File: config.mk
export PLATFORM = ihp-sg13g2
export DESIGN_NAME = key_event_unit
export DESIGN_NICKNAME = d
export VERILOG_FILES = /design/src/rtl/key_event_unit.sv
export SDC_FILE = /design/constraint.sdc
export NUM_CORES = 1
export LEC_CHECK = 0
export ABC_AREA = 1
export BUFFER_PORTS_ARGS = -buffer_cell sg13g2_buf_2
export CAP_MARGIN = 15
export CORE_MARGIN = 20
export CORE_UTILIZATION = 30
export DETAILED_ROUTE_END_ITERATION = 7
export GPL_TIMING_DRIVEN = 0
export SLEW_MARGIN = 15
export SYNTH_ARGS = -nofsm -noshare
export SYNTH_HDL_FRONTEND = slang
export SYNTH_SLANG_ARGS = --single-unit
File: constraint.sdc
create_clock -name clk -period 2.4 [get_ports clk]
set_input_delay 0.36 -clock clk [delete_from_list [all_inputs] [get_ports clk]]
set_output_delay 0.36 -clock clk [all_outputs]
set_load 0.02 [all_outputs]
File: src/rtl/key_event_unit.sv
// Purpose: per-key synchroniser, debouncer and press/release/click/long/repeat event classifier.
// Latency: raw edge to held/press/release is DB_CYC+2 clk edges; every event output is registered.
// Backpressure: none; pulses are single-cycle and consumers must sample them every cycle.
module key_event_unit #(
    parameter int NUM_KEYS    = 4,
    parameter int CLK_HZ      = 50_000_000,
    parameter int DEBOUNCE_MS = 10,
    parameter int LONG_MS     = 1000,
    parameter int REPEAT_HZ   = 10,
    parameter int ACTIVE_LOW  = 1
) (
    input  logic                clk,
    input  logic                reset,
    input  logic [NUM_KEYS-1:0] key_in,
    input  logic [NUM_KEYS-1:0] repeat_en,
    output logic [NUM_KEYS-1:0] held,
    output logic [NUM_KEYS-1:0] press,
    // release and repeat are reserved words, hence the _pulse names
    output logic [NUM_KEYS-1:0] release_pulse,
    output logic [NUM_KEYS-1:0] click,
    output logic [NUM_KEYS-1:0] long_press,
    output logic [NUM_KEYS-1:0] repeat_pulse
);

    localparam int DB_CYC   = CLK_HZ / 1000 * DEBOUNCE_MS;
    localparam int LONG_CYC = CLK_HZ / 1000 * LONG_MS;
    localparam int REP_CYC  = CLK_HZ / REPEAT_HZ;

    localparam int DB_W   = $clog2(DB_CYC);
    localparam int LONG_W = $clog2(LONG_CYC);
    localparam int REP_W  = $clog2(REP_CYC);

    localparam logic [DB_W-1:0]   DB_LAST   = DB_W'(DB_CYC - 1);
    localparam logic [LONG_W-1:0] LONG_LAST = LONG_W'(LONG_CYC - 1);
    localparam logic [REP_W-1:0]  REP_LAST  = REP_W'(REP_CYC - 1);

    // Every terminal count must leave at least one counting cycle.
    if (DB_CYC < 2 || LONG_CYC < 2 || REP_CYC < 2) begin : g_param_check
        $error("key_event_unit: DB_CYC, LONG_CYC and REP_CYC must each be >= 2");
    end

    typedef enum logic [1:0] {
        ST_IDLE    = 2'd0,
        ST_PRESSED = 2'd1,
        ST_LONG    = 2'd2
    } state_t;

    for (genvar k = 0; k < NUM_KEYS; k++) begin : g_key
        logic              key_lvl;
        logic              sync1;
        logic              sync2;
        logic              deb;
        logic [DB_W-1:0]   db_cnt;
        logic              db_done;
        logic              deb_rise;
        logic              deb_fall;
        state_t            state;
        logic [LONG_W-1:0] hold_cnt;
        logic [REP_W-1:0]  rep_cnt;
        logic              press_q;
        logic              release_q;
        logic              click_q;
        logic              long_q;
        logic              repeat_q;

        // Normalise so that 1 always means "pressed" from here on.
        assign key_lvl = (ACTIVE_LOW != 0) ? ~key_in[k] : key_in[k];

        // The debounced level flips on this edge; the FSM reacts on the same
        // edge so that press/release line up with held.
        assign db_done  = (sync2 != deb) && (db_cnt == DB_LAST);
        assign deb_rise = db_done && sync2;
        assign deb_fall = db_done && !sync2;

        // Two-flop synchroniser followed by a stability counter.
        always_ff @(posedge clk) begin
            if (!reset) begin
                sync1  <= 1'b0;
                sync2  <= 1'b0;
                deb    <= 1'b0;
                db_cnt <= '0;
            end else begin
                sync1 <= key_lvl;
                sync2 <= sync1;
                if (sync2 == deb) begin
                    db_cnt <= '0;
                end else if (db_cnt == DB_LAST) begin
                    deb    <= sync2;
                    db_cnt <= '0;
                end else begin
                    db_cnt <= db_cnt + 1'b1;
                end
            end
        end

        // Event FSM: release always wins over a coincident long/repeat terminal count.
        always_ff @(posedge clk) begin
            if (!reset) begin
                state     <= ST_IDLE;
                hold_cnt  <= '0;
                rep_cnt   <= '0;
                press_q   <= 1'b0;
                release_q <= 1'b0;
                click_q   <= 1'b0;
                long_q    <= 1'b0;
                repeat_q  <= 1'b0;
            end else begin
                press_q   <= 1'b0;
                release_q <= 1'b0;
                click_q   <= 1'b0;
                long_q    <= 1'b0;
                repeat_q  <= 1'b0;
                case (state)
                    ST_IDLE: begin
                        if (deb_rise) begin
                            state    <= ST_PRESSED;
                            press_q  <= 1'b1;
                            hold_cnt <= '0;
                        end
                    end
                    ST_PRESSED: begin
                        if (deb_fall) begin
                            state     <= ST_IDLE;
                            release_q <= 1'b1;
                            click_q   <= 1'b1;
                        end else if (hold_cnt == LONG_LAST) begin
                            state   <= ST_LONG;
                            long_q  <= 1'b1;
                            rep_cnt <= '0;
                        end else begin
                            hold_cnt <= hold_cnt + 1'b1;
                        end
                    end
                    ST_LONG: begin
                        if (deb_fall) begin
                            state     <= ST_IDLE;
                            release_q <= 1'b1;
                        end else if (!repeat_en[k]) begin
                            // Parked at zero so re-enabling waits a full period.
                            rep_cnt <= '0;
                        end else if (rep_cnt == REP_LAST) begin
                            repeat_q <= 1'b1;
                            rep_cnt  <= '0;
                        end else begin
                            rep_cnt <= rep_cnt + 1'b1;
                        end
                    end
                    default: begin
                        state <= ST_IDLE;
                    end
                endcase
            end
        end

        assign held[k]          = deb;
        assign press[k]         = press_q;
        assign release_pulse[k] = release_q;
        assign click[k]         = click_q;
        assign long_press[k]    = long_q;
        assign repeat_pulse[k]  = repeat_q;
    end

endmodule

Word level (Yosys, flattened, before mapping)
Cells that the tools add are included.

word-level totals
  register bits after elaboration = 312
  output and inout port bits = 24
  logic and storage cells = 285

cells by class
  add/sub/neg operators = 12
  equality and inequality tests = 56
  mux-type cells = 76
  bitwise logic cells = 21
  reduce and logical (&&, ||, !) cells = 72

operator list
  kind                     number
  $mux W23                 20
  $mux W26                 12
  $pmux W26 S2             4
  $pmux W23 S2             4
  $add A26 B1 Y26 const B  4
  $eq A26 B26 Y1 const B   4
  $add A23 B1 Y23 const B  4
  $eq A23 B23 Y1 const B   4
  $add A19 B1 Y19 const B  4
  $eq A19 B19 Y1 const B   4
  $ne A2 B2 Y1 const B     24
  $mux W2                  16
  $reduce_and A2 Y1        16
  $reduce_and A4 Y1        8
  $pmux W2 S3              4
  $reduce_or A3 Y1         8
  $not A1 Y1               21
  $mux W1                  16
  $reduce_bool A2 Y1       8
  $reduce_or A4 Y1         4
  $logic_and A1 B1 Y1      12
  $ne A3 B3 Y1 const B     4
  $reduce_and A3 Y1        4
  $eq A2 B1 Y1 const B     4
  other kinds (6)          24

Longest topological paths before layout
Gate-level depths: netlist of the first run.

  word-level depth = 5
  depth in mapped cells = 15
  gate-level depth less buffers = 15

Worst setup path after synthesis of the first run
OpenSTA, ideal clock, no wires.

  kind = register -> register
  start = reg g_key[2].db_cnt[0]
  end = reg g_key[2].db_cnt[17]
  library setup time = 118 ps
  arrival time = 1387 ps
  setup slack = 895 ps
  stages on the path, launching flop included = 16
  path buffers = 0
  clock period less this slack = 1505 ps
  path through = dfrbpq_1 nand2_2 nor2b_2 nand2_2 nor2b_2 nand2_2 nor2b_2 nand2_2 nor2b_2 nand4_1 nor2_2 nand3_1 nor2_2 nand2b_2 nand2_1 nor2_1

on the way
  word-level cells in the longest chain between the ends = 2

ends and longest elaborated chain
  item                                                     line  RTL
  start: declaration                                       53    logic [DB_W-1:0] db_cnt;
  start signal: assignment                                 91    db_cnt <= db_cnt + 1'b1;
  branches (longest 2 deep; another with $add A19 B1 Y19)  --

Parallel ways; which one is timed is not known.
A chain may end at the register's enable or synchronous reset.

Final worst setup path of the first run
  start = in reset
  end = reg g_key[0].state[1]

RTL lines
  item                    line  RTL
  start: declaration      13    input logic reset,
  end signal: assignment  99    state <= ST_IDLE;
  end signal: assignment  116   state <= ST_PRESSED;
  end signal: assignment  123   state <= ST_IDLE;
  end: declaration        57    state_t state;

No word-level cell between the ends.

==> flow_summary.json, run 1 <==
{
  "drt_iter0_drc": 499,
  "path_common_cell": "buf_1",
  "seqPwrFrac_pct": 60.2,
  "fillers": 5980,
  "crit_path_end_kind": "register",
  "cts.htree.levels": 3,
  "wl_um": 48130,
  "cts_hold_buf": 0,
  "endpoint": "g_key[0].state[1]$_SDFFE_PN0P_",
  "synth_top_area_share_pct": 53.60,
  "r2r-start": "g_key[0].db_cnt[0]$_SDFF_PP0_",
  "drv_fanout": 0,
  "postRouteAntennaNets": 0,
  "max_slew.worst_pin.slew_ns": 0.3765,
  "p_int_w": 0.01005,
  "final_common_cell": "nor2_1",
  "cp_max_fo": 8,
  "worstPathCellList": "buf_1 > inv_2 > buf_1 > buf_1 > buf_1 > buf_1 > buf_1 > buf_2 > nor2_1",
  "slowest_stage": "buf_1",
  "clkTransAtPathRegs_ns": 0.02,
  "grt_pass1_vias": 13141,
  "critPathMaxStageDelay_ns": 0.27,
  "cap_violations": 0,
  "switching_share_pct": 14.26,
  "vdd_drop_max_uv": 8027,
  "fp.dieH_um": 348.3,
  "fin_nets": 2385,
  "grt_start_max_net_pins": 9,
  "postSynthCellCount": 1939,
  "hp-start": "key_in[0]",
  "combPwrFrac_pct": 1.4,
  "regArea_mm2": 0.01528,
  "area_delta_synth_final_pct": 17.87,
  "antenna_found_initial": 0,
  "drc": 0,
  "synthDistinctLibCells": 31,
  "cts_tree": "built",
  "p_switching_w": 0.001672,
  "power_leakage_nw": 3830,
  "utilization_pct": 36.13,
  "rrSetupSlack_ns": 0.29,
  "n_tap_cell": 0,
  "synth_top_cells_by_area": "dfrbpq_1 (54%), nor2_1 (8.6%), nor3_1 (6.9%), nand2_1 (5.4%), inv_1 (5.2%)",
  "start_util_pct": 30.65,
  "clk_latency_ns": 0.28,
  "min_path_type": "in2reg",
  "cp.required_ns": 2.54,
  "syn_area_per_cell_um2": 14.71,
  "dp.final_hpwl_um": 37190,
  "layout_common_cells": "nor2_1 (339), dfrbpq_1 (312), tiehi (312), inv_1 (272), nor3_1 (215)",
  "ys_warn_count": 1,
  "fin_crit_sh_pct": 88.64,
  "dieArea_mm2": 0.1213,
  "rr_endpoint": "g_key[0].rep_cnt[12]$_SDFFE_PN0P_",
  "num_vias": 12965,
  "gr-usage-all-layers_pct": 5.186,
  "clkSinkCount": 312,
  "gp_congestion": 0.4641,
  "cts_max_path_buffers": 3,
  "pin_count": 34,
  "fin_area_mm2": 0.03361,
  "status": "complete, no violations",
  "core_area_mm2": 0.09304,
  "clkPwrFrac_pct": 38.4,
  "grt_pass1_wl_um": 78880,
  "cts_buffers": 48,
  "placed_cell_area_mm2": 0.03135,
  "fmax_mhz": 470.1,
  "diodes": 0,
  "drv_slew": 0,
  "clock_skew_ns": 0.01369,
  "avgRoutedWirePerCell_um": 20.27,
  "startpoint": "reset",
  "rsz0062_at_grt": "no",
  "yosys_register_bits": 312,
  "fin_crit_ns": 2.127,
  "netlist_area_mm2": 0.02852,
  "power_w": 0.01172,
  "firstDrtPassIters": 4,
  "crit_arrival_ns": 2.27,
  "synth-main-ff-cell": "dfrbpq_1",
  "portBuffers": 32,
  "routed_via_density": 5.461,
  "rows": 80,
  "multiInputGateArea_mm2": 0.01123,
  "yosysSeqAreaShare_pct": 53.60,
  "cts_root_buf": "buf_16",
  "overflow": 0,
  "crit_path_start_kind": "primary input",
  "slew_headroom_pct": 84.99,
  "p_per_area_mw_per_mm2": 348.8,
  "crit_type": "in2reg",
  "synth_area_leader_cell": "dfrbpq_1",
  "finalHoldViolations": 0,
  "reg2reg_depth": 14,
  "die_x_um": 348.3,
  "drive_above_1_share_pct": 6.066,
  "setup_viol": 0
}
## worst min-delay path by stage
| stage | end | cells past startpoint |
|---|---|---|
| 2_1_floorplan | g_key[0].sync2$_SDFF_PN0_ | 2 |
| 3_3_place_gp | g_key[0].sync2$_SDFF_PN0_ | 2 |
| 3_5_place_dp | g_key[1].sync2$_SDFF_PN0_ | 2 |
| 4_1_cts | g_key[0].sync1$_SDFF_PN0_ | 2 |
| 5_1_grt | g_key[1].sync1$_SDFF_PN0_ | 2 |
| 6_report | g_key[0].sync1$_SDFF_PN0_ | 2 |
## power by group through the flow
stage	registers (W)	logic (W)	clock network, W
finish	0.00706	0.000159	0.00451
global route	0.00705	0.000187	0.00478
CTS	0.00706	0.000156	0.00459
detailed placement	0.00711	0.000155	0
global placement	0.00711	0.000145	0
floorplan	0.00711	0.0000977	0
## logic make-up (layout without fill, tap and decap cells)
| kind of cell | count (synthesis) | after routing | share of synthesized area (%) |
|---|---|---|---|
| flops | 312 | 312 | 53.60 |
| simple gates | 1091 | 1091 | 32.84 |
| xor+xnor | 1 | 1 | 0.05090 |
| buf+inv | 342 | 466 | 7.024 |
| other cells | 1 | 312 | 0.02545 |
| compound gates | 192 | 192 | 6.463 |
## synthesized netlist by cell type (3+ instances only)
| library cell | count |
|---|---|
| nor2b_2 | 10 |
| nor4_2 | 3 |
| nand2_2 | 13 |
| nor2_2 | 10 |
| o21ai_1 | 61 |
| nor2b_1 | 54 |
| a22oi_1 | 10 |
| nand2b_1 | 15 |
| inv_1 | 274 |
| and3_1 | 18 |
| nor3_2 | 16 |
| nor3_1 | 216 |
| a221oi_1 | 14 |
| buf_1 | 62 |
| nand2_1 | 214 |
| nor4_1 | 22 |
| nand3b_1 | 5 |
| and2_1 | 18 |
| nand3_1 | 81 |
| a21oi_1 | 105 |
| dfrbpq_1 | 312 |
| nand4_1 | 54 |
| nor2_1 | 339 |
## final cells by class
cell class	instances	area share, %
Buffer	66	1.479
Clock buffer	49	6.613
Inverter	276	4.491
Multi-Input combinational cell	1284	33.41
Sequential cell	312	45.47
Tie cell	312	6.737
Timing Repair Buffer	75	1.798
## metrics by stage
step / TNS [ns] / hold WS (ns) / instances / setup WS (ns)
2_1_floorplan: 0 / 0.2412 / 2250 / 0.8950
3_3_place_gp: -0.6320 / 0.2493 / 2282 / -0.08058
3_5_place_dp: -3.573 / 0.2517 / 2321 / -0.4368
4_1_cts: 0 / 0.1719 / 2370 / 0.02676
5_1_grt: 0 / 0.1601 / 2374 / 0.009134
6_report: 0 / 0.2178 / 2374 / 0.2727
## flip-flops by register name, summed over array words and instances, names as in the netlist
register,cells
g_key.rep_cnt,92
g_key.click_q,4
g_key.sync2,4
g_key.release_q,4
g_key.deb,4
g_key.repeat_q,4
g_key.sync1,4
g_key.state,8
g_key.long_q,4
g_key.press_q,4
g_key.db_cnt,76
g_key.hold_cnt,104
## metal layers
metal,GRT usage [%],routed length (um),vias to the layer above
Metal4,0.03470,1123,2
Metal3,8.129,20220,193
Metal2,13.08,26770,5622
Metal1,-,-,7148
Metal5,0,13,-
## worst max-delay path, delay by kind of cell
kind / cells / cell delay, ns
buffers and inverters: 8 / 1.84
AND/OR/NAND/NOR: 1 / 0.07
## repair_timing
item	CTS	global route
gates cloned	0	0
pin swaps	0	1
endpoints found under the hold margin	0	0
gates resized for setup	1	3
setup buffers	0	4
endpoints found under the setup margin	8	18
Note: power is estimated with default switching activity, not from simulation.
==> run 2: changes to the inputs <==
ABC_AREA = 0   (was 1)
==> run 2 against run 1 <==
Via count increased by 19%. Sequential power about the same. Utilization decreased by 0.87 points. Sequential share of layout area decreased by 7.0 points. Hold slack got worse by 0.021 ns. Final area increased by 18%. Count of clock-buffer cells in the layout unchanged. Maximum frequency decreased by 1.5%. Global-route usage increased by 0.42 points. Die area increased by 18%. First-iteration DRC count increased by 39%. Critical path depth increased by 1. Critical path type unchanged. Highest routed layer unchanged.
==> flow_summary.json, run 2 <==
{
  "cts_hold_buf": 0,
  "yosysSeqAreaShare_pct": 44.43,
  "core_area_mm2": 0.1126,
  "postSynthCellCount": 2247,
  "dp.final_hpwl_um": 46210,
  "cap_violations": 0,
  "synth_top_cells_by_area": "dfrbpq_1 (44%), nor2_1 (4.7%), a21oi_1 (3.9%), buf_2 (3.5%), buf_1 (3.5%)",
  "min_path_type": "in2reg",
  "crit_type": "in2reg",
  "drv_slew": 0,
  "top_regs": "g_key.hold_cnt (104), g_key.rep_cnt (92), g_key.db_cnt (76)",
  "grt_pass1_vias": 15492,
  "synthDistinctLibCells": 36,
  "clkSinkCount": 312,
  "rows": 88,
  "cp.required_ns": 2.54,
  "cts_max_path_buffers": 3,
  "max_slew.worst_pin.slew_ns": 0.3320,
  "crit_path_start_kind": "primary input",
  "crit_path_end_kind": "register",
  "n_tap_cell": 0,
  "gr-usage-all-layers_pct": 5.606,
  "cts_root_buf": "buf_16",
  "dpl_worst_slack_ns": -0.6800,
  "rsz0062_at_grt": "no",
  "cts.htree.levels": 3,
  "synth_area_leader_cell": "dfrbpq_1",
  "start_util_pct": 30.56,
  "status": "complete, no violations",
  "regMostFlops": "g_key.hold_cnt",
  "area_delta_synth_final_pct": 15.37,
  "fillers": 7331,
  "avgRoutedWirePerCell_um": 22.65,
  "drive_above_1_share_pct": 11.89,
  "slew_headroom_pct": 86.76,
  "vdd_drop_max_uv": 5014,
  "routed_via_density": 5.705,
  "postRouteAntennaNets": 0,
  "gp_congestion": 0.4630,
  "fin_crit_ns": 2.160,
  "cts_buffers": 48,
  "fin_nets": 2720,
  "cp_max_fo": 8,
  "grt_start_max_net_pins": 9,
  "clk_latency_ns": 0.28,
  "portBuffers": 32,
  "fmax_mhz": 462.9,
  "clock_skew_ns": 0.004528,
  "cts_resized": 4,
  "largest_reg_flops": 104,
  "ys_warn_count": 1,
  "clkTransAtPathRegs_ns": 0.02,
  "layout_common_cells": "dfrbpq_1 (312), tiehi (312), buf_1 (229), nor2_1 (222), buf_2 (172)",
  "post-cts-setup-buffers": 0,
  "drc": 0,
  "fin_crit_sh_pct": 90.01,
  "crit_arrival_ns": 2.30,
  "wl_um": 61350,
  "fp.dieH_um": 378.6,
  "finalHoldViolations": 0,
  "antenna_found_initial": 0,
  "dieArea_mm2": 0.1434,
  "synth-main-ff-cell": "dfrbpq_1",
  "firstDrtPassIters": 4,
  "overflow": 0,
  "yosys_register_bits": 312,
  "p_per_area_mw_per_mm2": 297.2,
  "pin_count": 34,
  "power_leakage_nw": 4707,
  "setup_viol": 0,
  "synth_common_cells": "dfrbpq_1 (312), nor2_1 (222), buf_1 (165)",
  "num_vias": 15454,
  "syn_area_per_cell_um2": 15.31,
  "cts_tree": "built",
  "drv_fanout": 0,
  "setup_ws_ns": 0.2398,
  "diodes": 0,
  "synth_most_common_cell": "dfrbpq_1",
  "tns_ns": 0,
  "drt_iter0_drc": 693,
  "netlist_area_mm2": 0.03440,
  "utilization_pct": 35.26,
  "grt_pass1_wl_um": 98100,
  "synth_top_area_share_pct": 44.43,
  "die_x_um": 378.6
}
run 2: cell types whose count changed after synthesis, sizes merged, moves of 69 or more:
| cell | change |
|---|---|
| buf | +297 |
| inv | -194 |
| nand2 | -75 |
| nor2 | -123 |
| nor3 | -159 |
| o21ai | +69 |
run 2: layer usage:
layer,vias to the layer above,share of wire [%],wire (um),GRT usage [%]
Metal1,8401,-,-,-
Metal2,6846,53,32440,13.52
Metal3,205,45,27680,9.284
Metal4,2,2.0,1197,0.02349
Metal5,-,0.054,33,0
run 2: cell families (layout without fill, tap and decap cells):
family | count (synthesis) | in the layout | share of synthesized area [%]
mux | 26 | 26 | 1.371
buf+inv | 445 | 596 | 11.64
xor+xnor | 107 | 107 | 4.515
compound gates | 337 | 337 | 9.651
flops | 312 | 312 | 44.43
simple gates | 1019 | 1019 | 28.37
other cells | 1 | 312 | 0.02110
run 2: layout make-up:
cell class	instances	area, um2	area share, %
flip-flops and latches	312	15280	38.51
multi-input cells	1489	15100	38.06
inverters	82	446.3	1.125
clock buffers	49	2223	5.600
repair buffers	102	809.2	2.039
plain buffers	363	3558	8.965
tie cells	312	2264	5.705
run 2: per-stage QoR:
step	cells	hold slack, ns	total power (W)	instance area (um2)
after CTS	2709	0.1261	0.01190	39690
after global routing	2709	0.1204	0.01211	39690
after global placement	2590	0.2509	0.007281	36950
after floorplan	2558	0.2490	0.007225	36660
final	2709	0.1965	0.01180	39690
after detailed placement	2660	0.2521	0.007297	37460
run 2: report_power, final:
group	internal, W	switching [W]
sequential	0.00705	0.00000236
combinational	0.0000382	0.000149
clock	0.00297	0.00158
total	0.0101	0.00173
run 2: worst paths after layout:
path,startpoint,to,slack (ns),cells past startpoint
worst min-delay path,key_in[2],g_key[2].sync1$_SDFF_PN0_,0.20,2
worst min register to register,g_key[0].sync1$_SDFF_PN0_,g_key[0].sync2$_SDFF_PN0_,0.26,1
worst max register to register,g_key[2].hold_cnt[13]$_SDFFE_PN0P_,g_key[2].hold_cnt[25]$_SDFFE_PN0P_,0.29,14
worst max-delay path,reset,g_key[0].press_q$_SDFF_PN0_,0.24,10
run 2: worst max-delay path: stages:
cell and delay (ns):
buf_2 0.11, buf_2 0.22, inv_1 0.23, buf_1 0.20
buf_2 0.21, buf_2 0.16, buf_1 0.20, buf_1 0.21
buf_2 0.27, nor2_1 0.11
==> run 3: changes to the inputs <==
BUFFER_PORTS_ARGS = -buffer_cell sg13g2_buf_4   (was -buffer_cell sg13g2_buf_2)
==> run 3 against run 2 <==
Final area up 0.44%. Hold slack better by 0.018 ns. Register-to-register slack worse by 0.02 ns. Die area unchanged. Final cell count unchanged. Clock power about the same. Critical path type unchanged. Combinational power up 2%. Highest routed layer unchanged. Count of clock-buffer cells in the layout unchanged. Sequential cell count unchanged. Sequential share of layout area down 0.17 points.
==> flow_summary.json, run 3 (synthesis gave the netlist of run 2 again) <==
{
  "diodes": 0,
  "overflow": 0,
  "fmax_mhz": 465.7,
  "p_per_area_mw_per_mm2": 296.3,
  "max_slew.worst_pin.slew_ns": 0.3371,
  "drv_slew": 0,
  "critPathMaxStageDelay_ns": 0.31,
  "worstPathCellList": "buf_2 > buf_2 > buf_2 > buf_2 > buf_1 > buf_2 > buf_1 > buf_1 > and4_1",
  "path_common_cell": "buf_2",
  "drc": 0,
  "wl_um": 61730,
  "cp.required_ns": 2.54,
  "clk_latency_ns": 0.28,
  "cts_max_path_buffers": 3,
  "fin_crit_ns": 2.148,
  "fp.dieH_um": 378.6,
  "cp_max_fo": 8,
  "cap_violations": 0,
  "postRouteAntennaNets": 0,
  "grt_pass1_vias": 15533,
  "num_vias": 15413,
  "setup_viol": 0,
  "finalHoldViolations": 0,
  "clkSinkCount": 312,
  "area_delta_synth_final_pct": 15.89,
  "crit_path_end_kind": "register",
  "crit_arrival_ns": 2.29,
  "hold_ws_ns": 0.2150,
  "layout_common_cells": "dfrbpq_1 (312), tiehi (312), buf_1 (228), nor2_1 (222), nand2_1 (149)",
  "fin_nets": 2720,
  "portBuffers": 32,
  "crit_path_start_kind": "primary input",
  "clkPwrFrac_pct": 38.6,
  "fin_crit_sh_pct": 89.48,
  "start_util_pct": 30.56,
  "n_tap_cell": 0,
  "placed_cell_area_mm2": 0.03763,
  "routed_via_density": 5.690,
  "largest_reg_flops": 104,
  "cts_hold_buf": 0,
  "core_area_mm2": 0.1126,
  "antenna_found_initial": 0,
  "gr-usage-all-layers_pct": 5.657,
  "p_switching_w": 0.001741,
  "cts_root_buf": "buf_16",
  "drive_above_1_share_pct": 11.92,
  "fin_area_mm2": 0.03987,
  "metal3RoutedLength_um": 27450,
  "clock_skew_ns": 0.004869,
  "cts_buffers": 48,
  "firstDrtPassIters": 5,
  "top_regs": "g_key.hold_cnt (104), g_key.rep_cnt (92), g_key.db_cnt (76)",
  "cts_tree": "built",
  "drv_fanout": 0,
  "rows": 88,
  "wl_metal4_um": 1421,
  "seqPwrFrac_pct": 59.7,
  "switching_share_pct": 14.74,
  "clkTransAtPathRegs_ns": 0.02,
  "pin_count": 34,
  "grt_pass1_wl_um": 99060,
  "status": "complete, no violations",
  "dp.final_hpwl_um": 46230,
  "drt_iter0_drc": 683,
  "wl_metal2_um": 32850,
  "slowest_stage": "buf_1",
  "rsz0062_at_grt": "no",
  "min_path_type": "in2reg",
  "power_leakage_nw": 4711,
  "combPwrFrac_pct": 1.6,
  "gp_congestion": 0.4624,
  "crit_type": "in2reg",
  "regMostFlops": "g_key.hold_cnt",
  "dieArea_mm2": 0.1434,
  "avgRoutedWirePerCell_um": 22.79,
  "slew_headroom_pct": 86.56,
  "cts.htree.levels": 3,
  "die_x_um": 378.6,
  "grt_start_max_net_pins": 9,
  "vdd_drop_max_uv": 11390,
  "p_int_w": 0.01007
}
[run 3: cell count changes in the layout (fill, tap and decap cells not counted)]
cell | previous run | this run
buf_1 | 229 | 228
buf_2 | 172 | 141
buf_4 | 45 | 77
[run 3: path summary, 6_finish.rpt]
check	slack [ns]	end	cells after the start	startpoint
max reg2reg	0.27	g_key[2].hold_cnt[15]$_SDFFE_PN0P_	14	g_key[2].hold_cnt[13]$_SDFFE_PN0P_
min reg2reg	0.26	g_key[2].sync2$_SDFF_PN0_	1	g_key[2].sync1$_SDFF_PN0_
min	0.21	g_key[3].sync1$_SDFF_PN0_	2	key_in[3]
max	0.25	g_key[0].long_q$_SDFF_PP0_	9	reset
[run 3: critical path, delay by kind of cell]
kind / cells / cell delay, ns
buffers and inverters: 8 / 1.67
and+or+nand+nor: 1 / 0.25
[run 3: area by class of cell]
class                      count  area, um2
buffer                       363       3558
multi-input combinational   1489      15100
timing repair buffer         102      985.2
sequential                   312      15280
inverter                      82      446.3
clock buffer                  49       2223
fill                        7263      72700
tie                          312       2264
[run 3: power by group through the flow]
| stage | Combinational, W | Sequential, W | Clock, W |
|---|---|---|---|
| 2_1_floorplan | 0.000112 | 0.00711 | 0 |
| 3_3_place_gp | 0.000171 | 0.00711 | 0 |
| 3_5_place_dp | 0.000189 | 0.00711 | 0 |
| 4_1_cts | 0.000190 | 0.00705 | 0.00467 |
| 5_1_grt | 0.000222 | 0.00705 | 0.00487 |
| 6_report | 0.000191 | 0.00706 | 0.00456 |
[run 3: routing by layer]
| metal | GRT usage (%) | part of all wire (%) | vias up |
|---|---|---|---|
| Metal5 | 0 | 0.0081 | - |
| Metal4 | 0.05579 | 2.3 | 2 |
| Metal3 | 9.209 | 44 | 195 |
| Metal2 | 13.81 | 53 | 6797 |
| Metal1 | - | - | 8419 |
[run 3: stage by stage]
step	instances	utilization [%]	power [W]	TNS, ns	setup WS [ns]
floorplan	2558	-	0.007225	0	0.9070
global placement	2590	32.98	0.007284	0	0.02483
detailed placement	2660	33.43	0.007302	-17.47	-0.7929
CTS	2709	35.41	0.01191	0	0.03666
global route	2709	35.42	0.01214	0	0.08026
finish	2709	35.42	0.01181	0	0.2525
[run 3: what timing repair did]
item | CTS | global route
resized for setup | 5 | 2
endpoints found under the setup margin | 24 | 10
setup buffers | 0 | 0
pin swaps | 0 | 0
